--- src/rtl/lut_softmax_seq_pkg.sv ---
// lut_softmax_seq_pkg: shared widths, FSM states and exp ROM for the LUT softmax
package lut_softmax_seq_pkg;
  localparam int DATACOUNT = 10;
  localparam int IN_INT = 6;
  localparam int IN_FRAC = 2;
  localparam int LUT_INT = 4;
  localparam int F = 12;
  localparam int IW = IN_INT + IN_FRAC;
  localparam int OW = LUT_INT + F;
  localparam int LW = $clog2(DATACOUNT + 1);
  localparam int SW = OW + $clog2(DATACOUNT);
  localparam int DW = SW + F;
  typedef enum logic [2:0] {IDLE, MAX, EXP, DIV, NORM, DONE} state_t;
  typedef logic [OW-1:0] lut_t [2**IW];
  function automatic lut_t exp_lut_init();
    lut_t t;
    for (int k = 0; k < 2**IW; k++)
      t[k] = OW'($rtoi($exp(-real'(k) / real'(2**IN_FRAC)) * real'(2**F) + 0.5));
    return t;
  endfunction
endpackage

--- src/rtl/lut_softmax_seq_if.sv ---
// lut_softmax_seq_if: valid/ready logit input and probability output bundle
interface lut_softmax_seq_if;
  import lut_softmax_seq_pkg::*;
  logic in_valid;
  logic in_ready;
  logic [LW-1:0] in_len;
  logic [DATACOUNT-1:0][IW-1:0] softmaxInput;
  logic out_valid;
  logic out_ready;
  logic [DATACOUNT-1:0][OW-1:0] softmaxOutput;
  modport master (output in_valid, in_len, softmaxInput, out_ready, input in_ready, out_valid, softmaxOutput);
  modport slave (input in_valid, in_len, softmaxInput, out_ready, output in_ready, out_valid, softmaxOutput);
endinterface

--- src/rtl/lut_softmax_seq_recip_div.sv ---
// lut_softmax_seq_recip_div: bit-serial restoring divider giving floor(2^(2F)/sum), MSB first
module lut_softmax_seq_recip_div
  import lut_softmax_seq_pkg::*;
(
  input  logic          clk,
  input  logic          rst_n,
  input  logic          i_start,
  input  logic [SW-1:0] i_sum,
  output logic          o_busy,
  output logic          o_done,
  output logic [F:0]    o_recip
);
  localparam int CW = $clog2(F + 1);
  logic          r_busy;
  logic [CW-1:0] r_cnt;
  logic [DW-1:0] r_rem, r_div, w_rem, w_div;
  logic [F:0]    r_q;
  logic          w_ge;
  assign w_rem = i_start ? DW'(1) << (2 * F) : r_rem;
  assign w_div = i_start ? DW'(i_sum) << F : r_div;
  assign w_ge = w_rem >= w_div;
  assign o_busy = r_busy;
  assign o_done = r_busy && r_cnt == CW'(F);
  assign o_recip = r_q;
  // the start cycle already resolves the top quotient bit, so F+1 bits take F+1 cycles
  always_ff @(posedge clk) begin
    if (!rst_n) begin
      r_busy <= 1'b0;
      r_cnt <= '0;
      r_rem <= '0;
      r_div <= '0;
      r_q <= '0;
    end else if (i_start || r_busy) begin
      r_rem <= w_ge ? w_rem - w_div : w_rem;
      r_div <= w_div >> 1;
      r_q <= {r_q[F-1:0], w_ge};
      r_cnt <= i_start ? CW'(1) : r_cnt + 1'b1;
      r_busy <= !o_done;
    end
  end
endmodule

--- src/rtl/lut_softmax_seq.sv ---
// lut_softmax_seq: sequential LUT softmax with max-subtract, reciprocal divide and scaling
module lut_softmax_seq
  import lut_softmax_seq_pkg::*;
(
  input logic clk,
  input logic rst_n,
  lut_softmax_seq_if.slave bus
);
  localparam lut_t LUT = exp_lut_init();
  state_t r_state, w_next;
  logic [LW-1:0] r_len, r_idx, w_len;
  logic [DATACOUNT-1:0][IW-1:0] r_x;
  logic [DATACOUNT-1:0][OW-1:0] r_exp, r_out;
  logic signed [IW-1:0] r_max, w_x;
  logic [IW-1:0] w_lut_idx;
  logic [OW-1:0] w_e, w_norm;
  logic [SW-1:0] r_sum;
  logic [F:0] w_recip;
  logic w_last, w_div_start, w_div_busy, w_div_done;
  assign w_len = (bus.in_len == '0 || bus.in_len > LW'(DATACOUNT)) ? LW'(DATACOUNT) : bus.in_len;
  assign w_last = r_idx + 1'b1 == r_len;
  assign w_x = $signed(r_x[r_idx]);
  assign w_lut_idx = r_max - w_x;
  assign w_e = LUT[w_lut_idx];
  assign w_norm = OW'((DW'(r_exp[r_idx]) * DW'(w_recip)) >> F);
  assign w_div_start = r_state == DIV && !w_div_busy;
  assign bus.in_ready = r_state == IDLE;
  assign bus.out_valid = r_state == DONE;
  assign bus.softmaxOutput = r_out;
  lut_softmax_seq_recip_div u_div (
    .clk(clk),
    .rst_n(rst_n),
    .i_start(w_div_start),
    .i_sum(r_sum),
    .o_busy(w_div_busy),
    .o_done(w_div_done),
    .o_recip(w_recip)
  );
  // state register
  always_ff @(posedge clk) r_state <= !rst_n ? IDLE : w_next;
  // each phase walks the L elements, except DIV which waits for the divider
  always_comb begin
    w_next = r_state;
    case (r_state)
      IDLE: w_next = bus.in_valid ? MAX : IDLE;
      MAX: w_next = w_last ? EXP : MAX;
      EXP: w_next = w_last ? DIV : EXP;
      DIV: w_next = w_div_done ? NORM : DIV;
      NORM: w_next = w_last ? DONE : NORM;
      DONE: w_next = bus.out_ready ? IDLE : DONE;
      default: w_next = IDLE;
    endcase
  end
  // datapath: exp buffer is zeroed on accept so unused lanes normalise to 0, and is then reused in place for the scaled results
  always_ff @(posedge clk) begin
    if (!rst_n) begin
      r_len <= '0;
      r_idx <= '0;
      r_x <= '0;
      r_max <= '0;
      r_sum <= '0;
      r_exp <= '0;
      r_out <= '0;
    end else begin
      case (r_state)
        IDLE: if (bus.in_valid) begin
          r_x <= bus.softmaxInput;
          r_len <= w_len;
          r_idx <= '0;
          r_max <= $signed(bus.softmaxInput[0]);
          r_sum <= '0;
          r_exp <= '0;
        end
        MAX: begin
          r_max <= w_x > r_max ? w_x : r_max;
          r_idx <= w_last ? '0 : r_idx + 1'b1;
        end
        EXP: begin
          r_exp[r_idx] <= w_e;
          r_sum <= r_sum + SW'(w_e);
          r_idx <= w_last ? '0 : r_idx + 1'b1;
        end
        NORM: begin
          r_exp[r_idx] <= w_norm;
          r_idx <= w_last ? '0 : r_idx + 1'b1;
          if (w_last)
            for (int j = 0; j < DATACOUNT; j++) r_out[j] <= LW'(j) == r_idx ? w_norm : r_exp[j];
        end
        default: ;
      endcase
    end
  end
endmodule

--- src/flat_wrapper.sv ---
// flat-port wrapper written by rule: the top's interface ports become plain ports
module lut_softmax_seq_flat import lut_softmax_seq_pkg::*;
  (clk, rst_n, bus_in_valid, bus_in_len, bus_softmaxInput, bus_out_ready, bus_in_ready, bus_out_valid, bus_softmaxOutput);
  lut_softmax_seq_if bus_i ();
  input logic clk;
  input logic rst_n;
  input wire logic [$bits(bus_i.in_valid)-1:0] bus_in_valid;
  input wire logic [$bits(bus_i.in_len)-1:0] bus_in_len;
  input wire logic [$bits(bus_i.softmaxInput)-1:0] bus_softmaxInput;
  input wire logic [$bits(bus_i.out_ready)-1:0] bus_out_ready;
  output wire logic [$bits(bus_i.in_ready)-1:0] bus_in_ready;
  output wire logic [$bits(bus_i.out_valid)-1:0] bus_out_valid;
  output wire logic [$bits(bus_i.softmaxOutput)-1:0] bus_softmaxOutput;
  assign bus_i.in_valid = bus_in_valid;
  assign bus_i.in_len = bus_in_len;
  assign bus_i.softmaxInput = bus_softmaxInput;
  assign bus_i.out_ready = bus_out_ready;
  assign bus_in_ready = bus_i.in_ready;
  assign bus_out_valid = bus_i.out_valid;
  assign bus_softmaxOutput = bus_i.softmaxOutput;
  lut_softmax_seq u_core (.clk(clk), .rst_n(rst_n), .bus(bus_i));
endmodule
--- config.mk ---
export PLATFORM = ihp-sg13g2
export DESIGN_NAME = lut_softmax_seq_flat
export DESIGN_NICKNAME = d
export VERILOG_FILES = /design/src/rtl/lut_softmax_seq_pkg.sv /design/src/rtl/lut_softmax_seq_if.sv /design/src/rtl/lut_softmax_seq_recip_div.sv /design/src/rtl/lut_softmax_seq.sv /design/src/flat_wrapper.sv
export SDC_FILE = /design/constraint.sdc
export NUM_CORES = 2
export LEC_CHECK = 0
export BUFFER_PORTS_ARGS = -buffer_cell sg13g2_buf_1
export CORE_MARGIN = 20
export CORE_UTILIZATION = 57
export DETAILED_ROUTE_END_ITERATION = 10
export GPL_ROUTABILITY_DRIVEN = 0
export HOLD_SLACK_MARGIN = 0.12
export PLACE_DENSITY = 0.88
export RECOVER_POWER = 100
export SYNTH_ARGS = -nofsm -noshare
export SYNTH_HDL_FRONTEND = slang
export SYNTH_SLANG_ARGS = --single-unit
--- constraint.sdc ---
create_clock -name clk -period 11 [get_ports clk]
set_clock_uncertainty 0.15 [all_clocks]
set_input_delay 2.2 -clock clk [delete_from_list [all_inputs] [get_ports clk]]
set_output_delay 2.2 -clock clk [all_outputs]
set_load 0.01 [all_outputs]
After elaboration in Yosys (flattened, before gate mapping)
Memories as Yosys holds them, arrays and structs flattened. Index checks and enable logic that the tools add are counted.

Order comparisons: 6. Multiplexer cells: 42. Reduce and logical (&&, ||, !) cells: 21. Equal/unequal tests: 18. Bitwise gates (word level): 1. Add/subtract/negate cells: 5. $mul: 1.

Operators with widths (number): $pmux W160 S3 (1); $bwmux W160 (2); $mux W16 (14); $mux W160 (1); $mux W32 (3); $bmux W16 S4 (1); $demux W16 S4 (1); $pmux W20 S2 (1); $bmux W8 S4 (1); $ge A32 B32 Y1 (1); $sub A32 B32 Y32 (1); $mul A16 B13 Y28 (1); $mux W8 (3); $add A20 B16 Y20 (1); $mux W20 (1); $pmux W3 S6 (1); $eq A3 B4 Y1 const A (4); $mux W4 (4); $pmux W8 S2 (1); $reduce_and A2 Y1 (5); $ge A9 B9 Y1 const B (1); $not A8 Y9 (1); $add A4 B1 Y4 const B (2); $eq A2 B4 Y1 const A (2); 27 further kinds (40).

Logic and storage cells: 135. Output and inout port bits: 162. Register bits: 520. Bits of input ports: 88. Memories kept: 1. ROM bits: 4096.

Memory list: (no name shown) (words 256, bits a word 16, read ports 1, clocked after Yosys merged registers in 0, wr ports 0, line lut_softmax_seq.sv:24) `assign w_e = LUT[w_lut_idx];`.

Logic depth before layout (Yosys ltp)
Word-level depth: 9. Depth in mapped cells: 41. Mapped depth without buffers: 26.

Hierarchy
Synthesis repeated with hierarchy kept, for this count alone.

Cells, all modules: 5532. Area, all modules: 74785.8 um^2.

By module, submodules not included: lut_softmax_seq (instances 1, seq. area each 21506.1 um^2, area an instance 64164.4 um^2, cells an instance 4779); lut_softmax_seq_recip_div (instances 1, seq. area each 3968.1 um^2, area an instance 10621.3 um^2, cells an instance 753).

Worst setup path after synthesis
No wires, ideal clock.

Kind: register to register. Start point: register u_core.r_idx[0]. End point: register u_core.r_exp[126] (netlist bit). Data required time: 10.712 ns. Path buffers: 10. Stages on the path, launching flop included: 37. Period minus slack after synthesis: 4.615 ns. Data arrival time: 4.327 ns. Setup time: 0.138 ns. Setup slack: 6.385 ns. Cell sequence: dfrbpq_1 > buf_16 > and3_2 > buf_4 > and2_1 > buf_4 > a21o_1 > buf_4 > o21ai_1 > buf_2 > or2_1 > a221oi_1 > xnor2_1 > xor2_1 > xnor2_1 > xor2_1 > mux2_1 > a22oi_1 > and3_1 > buf_4 > o21ai_1 > a221oi_1 > and4_1 > a221oi_1 > buf_4 > a21o_1 > buf_8 > a21o_2 > o21ai_1 > buf_4 > nor3_1 > o21ai_1 > a21oi_2 > o21ai_1 > buf_8 > nand3_1 > a221oi_1.

Longest elaborated chain between the ends: 9. Elaborated cells between the ends (all ways): 18. Those cells by class: 1 x add/sub; 1 x mul; 2 x order compare; 11 x mux; 1 x bitwise; 1 x reduce/logical; 1 x memory.

Ends and longest elaborated chain: start, declared (line lut_softmax_seq.sv:11) `logic [LW-1:0] r_len, r_idx, w_len;`; start signal, assigned (line lut_softmax_seq.sv:76) `r_idx <= w_last ? '0 : r_idx + 1'b1;`; start signal, assigned (line lut_softmax_seq.sv:81) `r_idx <= w_last ? '0 : r_idx + 1'b1;`; start signal, assigned (line lut_softmax_seq.sv:85) `r_idx <= w_last ? '0 : r_idx + 1'b1;`; $bmux W8 S4 (line lut_softmax_seq.sv:22) `assign w_x = $signed(r_x[r_idx]);`; $mux W8 (not written as such) (line lut_softmax_seq.sv:22); $sub A8 B8 Y8 (line lut_softmax_seq.sv:23) `assign w_lut_idx = r_max - w_x;`; $not A8 Y9 (not written as such) (line lut_softmax_seq.sv:24); $mem_v2 Z256 W16; $mux W16 (not written as such) (2 in series) (line lut_softmax_seq.sv:24); $bwmux W160 (line lut_softmax_seq.sv:79) `r_exp[r_idx] <= w_e;`; $pmux W160 S3 * (line lut_softmax_seq.sv:65) `case (r_state)`; end signal, assigned by index (line lut_softmax_seq.sv:79); end signal, assigned by index (line lut_softmax_seq.sv:84) `r_exp[r_idx] <= w_norm;`; end, declared (line lut_softmax_seq.sv:13) `logic [DATACOUNT-1:0][OW-1:0] r_exp, r_out;`.

Every way passes the cells marked *; elsewhere a longest branch is shown, timed or not. The select of a mux whose other input is x is not followed. A chain may end at the register's enable or synchronous reset.

Final worst setup path
Start point: register u_core.r_idx[1]. End point: register u_core.r_out (netlist bit u_core.bus.softmaxOutput[61]).

Longest elaborated chain between the ends: 4. Elaborated cells between the ends (all ways): 8. Those cells by class: 1 x add/sub; 1 x mul; 2 x eq/ne; 3 x mux; 1 x reduce/logical.

Ends and longest elaborated chain: $bmux W16 S4 (line lut_softmax_seq.sv:25) `assign w_norm = OW'((DW'(r_exp[r_idx]) * DW'(w_recip)) >> F);`; $mux W16 (not written as such) (line lut_softmax_seq.sv:25); $mul A16 B13 Y28 (line lut_softmax_seq.sv:25); $mux W16 (line lut_softmax_seq.sv:87) `for (int j = 0; j < DATACOUNT; j++) r_out[j] <= LW'(j) == r_idx ? w_norm : r_exp[j];`; end signal, assigned (line lut_softmax_seq.sv:63) `r_out <= '0;`; end, declared (line lut_softmax_seq.sv:13).

Parallel ways exist; a longest one is shown, timed or not. The select of a mux whose other input is x is not followed.

==> flow_summary.toml <==
[route]
drt_wl_total_um = 197000
wl_metal2_um = 86000
drtPass1Iterations = 5
wl_per_cell_um = 31.3
wl_metal4_um = 26100
drt_iter0_drc = 4432
wl_metal3_um = 81300
antenna_left = 0
vias = 43700
drc = 0
vias_per_cell = 6.95

[clocking]
cts_tree = "done"
postCtsResizedCells = 0
post-cts-setup-buffers = 0
cts-root-buf = "buf_16"
cts_buffer_depth = 3
h-tree-depth = 4
cts.clk_slew.worst_paths_ns = 0.02
cts_buffers = 83
clock-sinks = 520
clkLatencyLatePin_ns = 0.35
hold_buffers = 0

[min_path]
holdPathStages = 2
hp-class = "flop to flop"
hp-start = "u_core.bus.softmaxOutput[6]"
min_to = "u_core.bus.softmaxOutput[6]"

[setup_path]
r2r_start = "u_core.r_idx[1]"
crit_arrival_ns = 7.47
start_kind = "flop"
cpMaxStageDelayCell = "o21ai_1"
endpoint_kind = "flop"
cp_slowest_stage_delay_ns = 0.44
crit_required_ns = 11.04
critPathKind = "flop to flop"
crit_fanout = 8
r2r_end = "u_core.bus.softmaxOutput[61]"
cp_common_cell = "buf_1"
rrSetupSlack_ns = 3.57
reg2reg_depth = 32

[yosys]
yosysWarnings = 1
syn_inst = 5678
synth_area_sq_um = 74700
seq_area_frac_synth_pct = 34.1
ys_ff_latch = 520
syn_area_per_cell_sq_um = 13.2
ys_types = 41
dominantRegCellSynth = "dfrbpq_1"

[placement]
preCtsSetupSlack_ns = 4.07
dp_hpwl_um = 158000
dpl.cell_count = 6198
port_buffers = 249

[timing]
finalSetupViolCount = 0
fin_crit_sh_pct = 67.6
drv_slew = 0
whs_ns = 0.143
fin_ws_ns = 3.57
rsz0062_at_grt = "false"
hold_viol = 0
fmax_ghz = 0.135
fin_setup_tns_ns = 0
tightest_slew_ns = 0.911
finalCriticalPeriod_ns = 7.43
slew_headroom_pct = 63.7
fanout_violations = 1

[global_route]
grtUsageTotal_pct = 15.4
grt_antenna_before_repair = 0
grt_first_pass_wirelength_um = 293000
first_global_vias = 40100
grt-ovfl-total = 0
grt_max_degree = 17

[die]
pin_count = 250
n_tap_cell = 0
die_y_um = 402
core_area_sq_um = 130000
start_util_pct = 57.5
dieArea_sq_um = 162000
rows = 95
die_w_um = 402

[layout]
diodes = 0
layout_common_cells = "nand2_1 (914), buf_1 (714), a21oi_1 (620)"
layout-drive-gt1-share_pct = 2.00
fillCellCount = 6655
area_growth_pct = 9.25
mostFrequentLayoutCell = "nand2_1"
layout.cells.non_filler = 6298
finalNetCount = 6371

[run]
cap_viol_max_count = 0

[run_status]
violations = "max-fanout violations"
status = "complete, but fails checks"

[power]
p_leak_nw = 3430
cellPowerDensity_nw_per_um2 = 60.3
vdd_drop_max_mv = 1.88
-- Yosys cell counts (21+ instances only) --
| cell | count | area share (%) |
|---|---|---|
| nand2_1 | 914 | 8.9 |
| a21oi_1 | 618 | 7.5 |
| nor2_1 | 565 | 5.5 |
| buf_1 | 548 | 5.3 |
| dfrbpq_1 | 520 | 34 |
| o21ai_1 | 518 | 6.3 |
| xnor2_1 | 266 | 5.2 |
| a22oi_1 | 212 | 3.1 |
| nand3_1 | 157 | 1.9 |
| nor3_1 | 116 | 1.4 |
| and2_1 | 112 | 1.4 |
| mux2_1 | 107 | 2.6 |
| xor2_1 | 103 | 2.0 |
| a21o_1 | 97 | 1.6 |
| nand2b_1 | 89 | 1.1 |
| a221oi_1 | 87 | 1.7 |
| inv_1 | 87 | 0.63 |
| nor2b_1 | 78 | 0.95 |
| buf_2 | 66 | 0.80 |
| buf_4 | 64 | 1.2 |
| or2_1 | 64 | 0.78 |
| nand4_1 | 58 | 0.85 |
| nand3b_1 | 44 | 0.75 |
| and3_1 | 30 | 0.51 |
| buf_8 | 29 | 0.92 |
| and4_1 | 25 | 0.49 |
| or3_1 | 23 | 0.39 |
| nor4_1 | 21 | 0.31 |
-- worst max-delay path: cells and delay by family, from the launching register on --
kind                   cells  cell delay (ns)
flip-flops                 1             0.30
AND/OR/NAND/NOR            7             1.27
multiplexers               2             0.44
buffers and inverters      6             1.37
XOR/XNOR                   6             1.38
AO/OA/AOI/OAI             11             2.36
-- metal layers --
metal | share of wire (%) | up-vias | global-route usage, %
Metal4 | 13 | 218 | 2.66
Metal3 | 41 | 3265 | 23.1
Metal2 | 44 | 19900 | 36.7
Metal5 | 1.9 | - | 0.697
Metal1 | - | 20300 | -
-- how the worst max path moves through the flow --
stage	startpoint	to	slack, ns	cells after the start
4_1_cts	u_core.r_idx[1]	u_core.bus.softmaxOutput[61]	3.96	32
3_5_place_dp	u_core.r_idx[1]	u_core.bus.softmaxOutput[61]	4.07	32
5_1_grt	u_core.r_idx[1]	u_core.bus.softmaxOutput[61]	3.14	32
6_report	u_core.r_idx[1]	u_core.bus.softmaxOutput[61]	3.57	32
3_3_place_gp	u_core.r_idx[1]	u_core.bus.softmaxOutput[61]	4.32	32
2_1_floorplan	u_core.r_idx[0]	u_core.r_exp[126]	6.39	36
-- area by class of cell --
class / count / area [sq um] / area share [%]
Clock buffer: 98 / 4420 / 5.42
Multi-Input combinational cell: 4354 / 42200 / 51.8
Sequential cell: 520 / 25500 / 31.2
Clock inverter: 2 / 16.3 / 0.0200
Tie cell: 520 / 3770 / 4.63
Timing Repair Buffer: 714 / 5180 / 6.35
Inverter: 90 / 495 / 0.607
-- cell families after synthesis --
family	after synthesis	synth area share, %
xor gates and xnor gates	369	7.17
buffers and inverters	803	9.32
AOI/OAI and AO/OA	1545	20.5
muxes	122	3.37
DFF	520	34.1
other	1	0.00972
and+or+nand+nor	2318	25.5
-- registers in the layout, indices dropped and copies added, names as in the netlist, 4 cells and up --
register,cells
u_core.r_sum,20
u_core.r_len,4
u_core.u_div.r_cnt,4
u_core.r_x,80
u_core.r_idx,4
u_core.r_exp,160
u_core.u_div.r_rem,32
u_core.bus.softmaxOutput,160
u_core.r_max,8
u_core.u_div.r_div,31
u_core.u_div.o_recip,13
-- per-stage QoR --
stage	cell area, sq um	util, %	power, mW
5_1_grt	81600	62.9	5.01
6_report	81600	62.9	4.92
3_3_place_gp	77200	59.5	2.99
3_5_place_dp	77200	59.5	3.00
2_1_floorplan	78400	-	2.93
4_1_cts	81600	62.9	4.89
-- where the power goes --
part | internal (mW) | switching [mW]
clock | 1.29 | 0.628
combinational | 0.116 | 0.279
sequential | 2.59 | 0.0110
(Power assumes the default switching activity.)
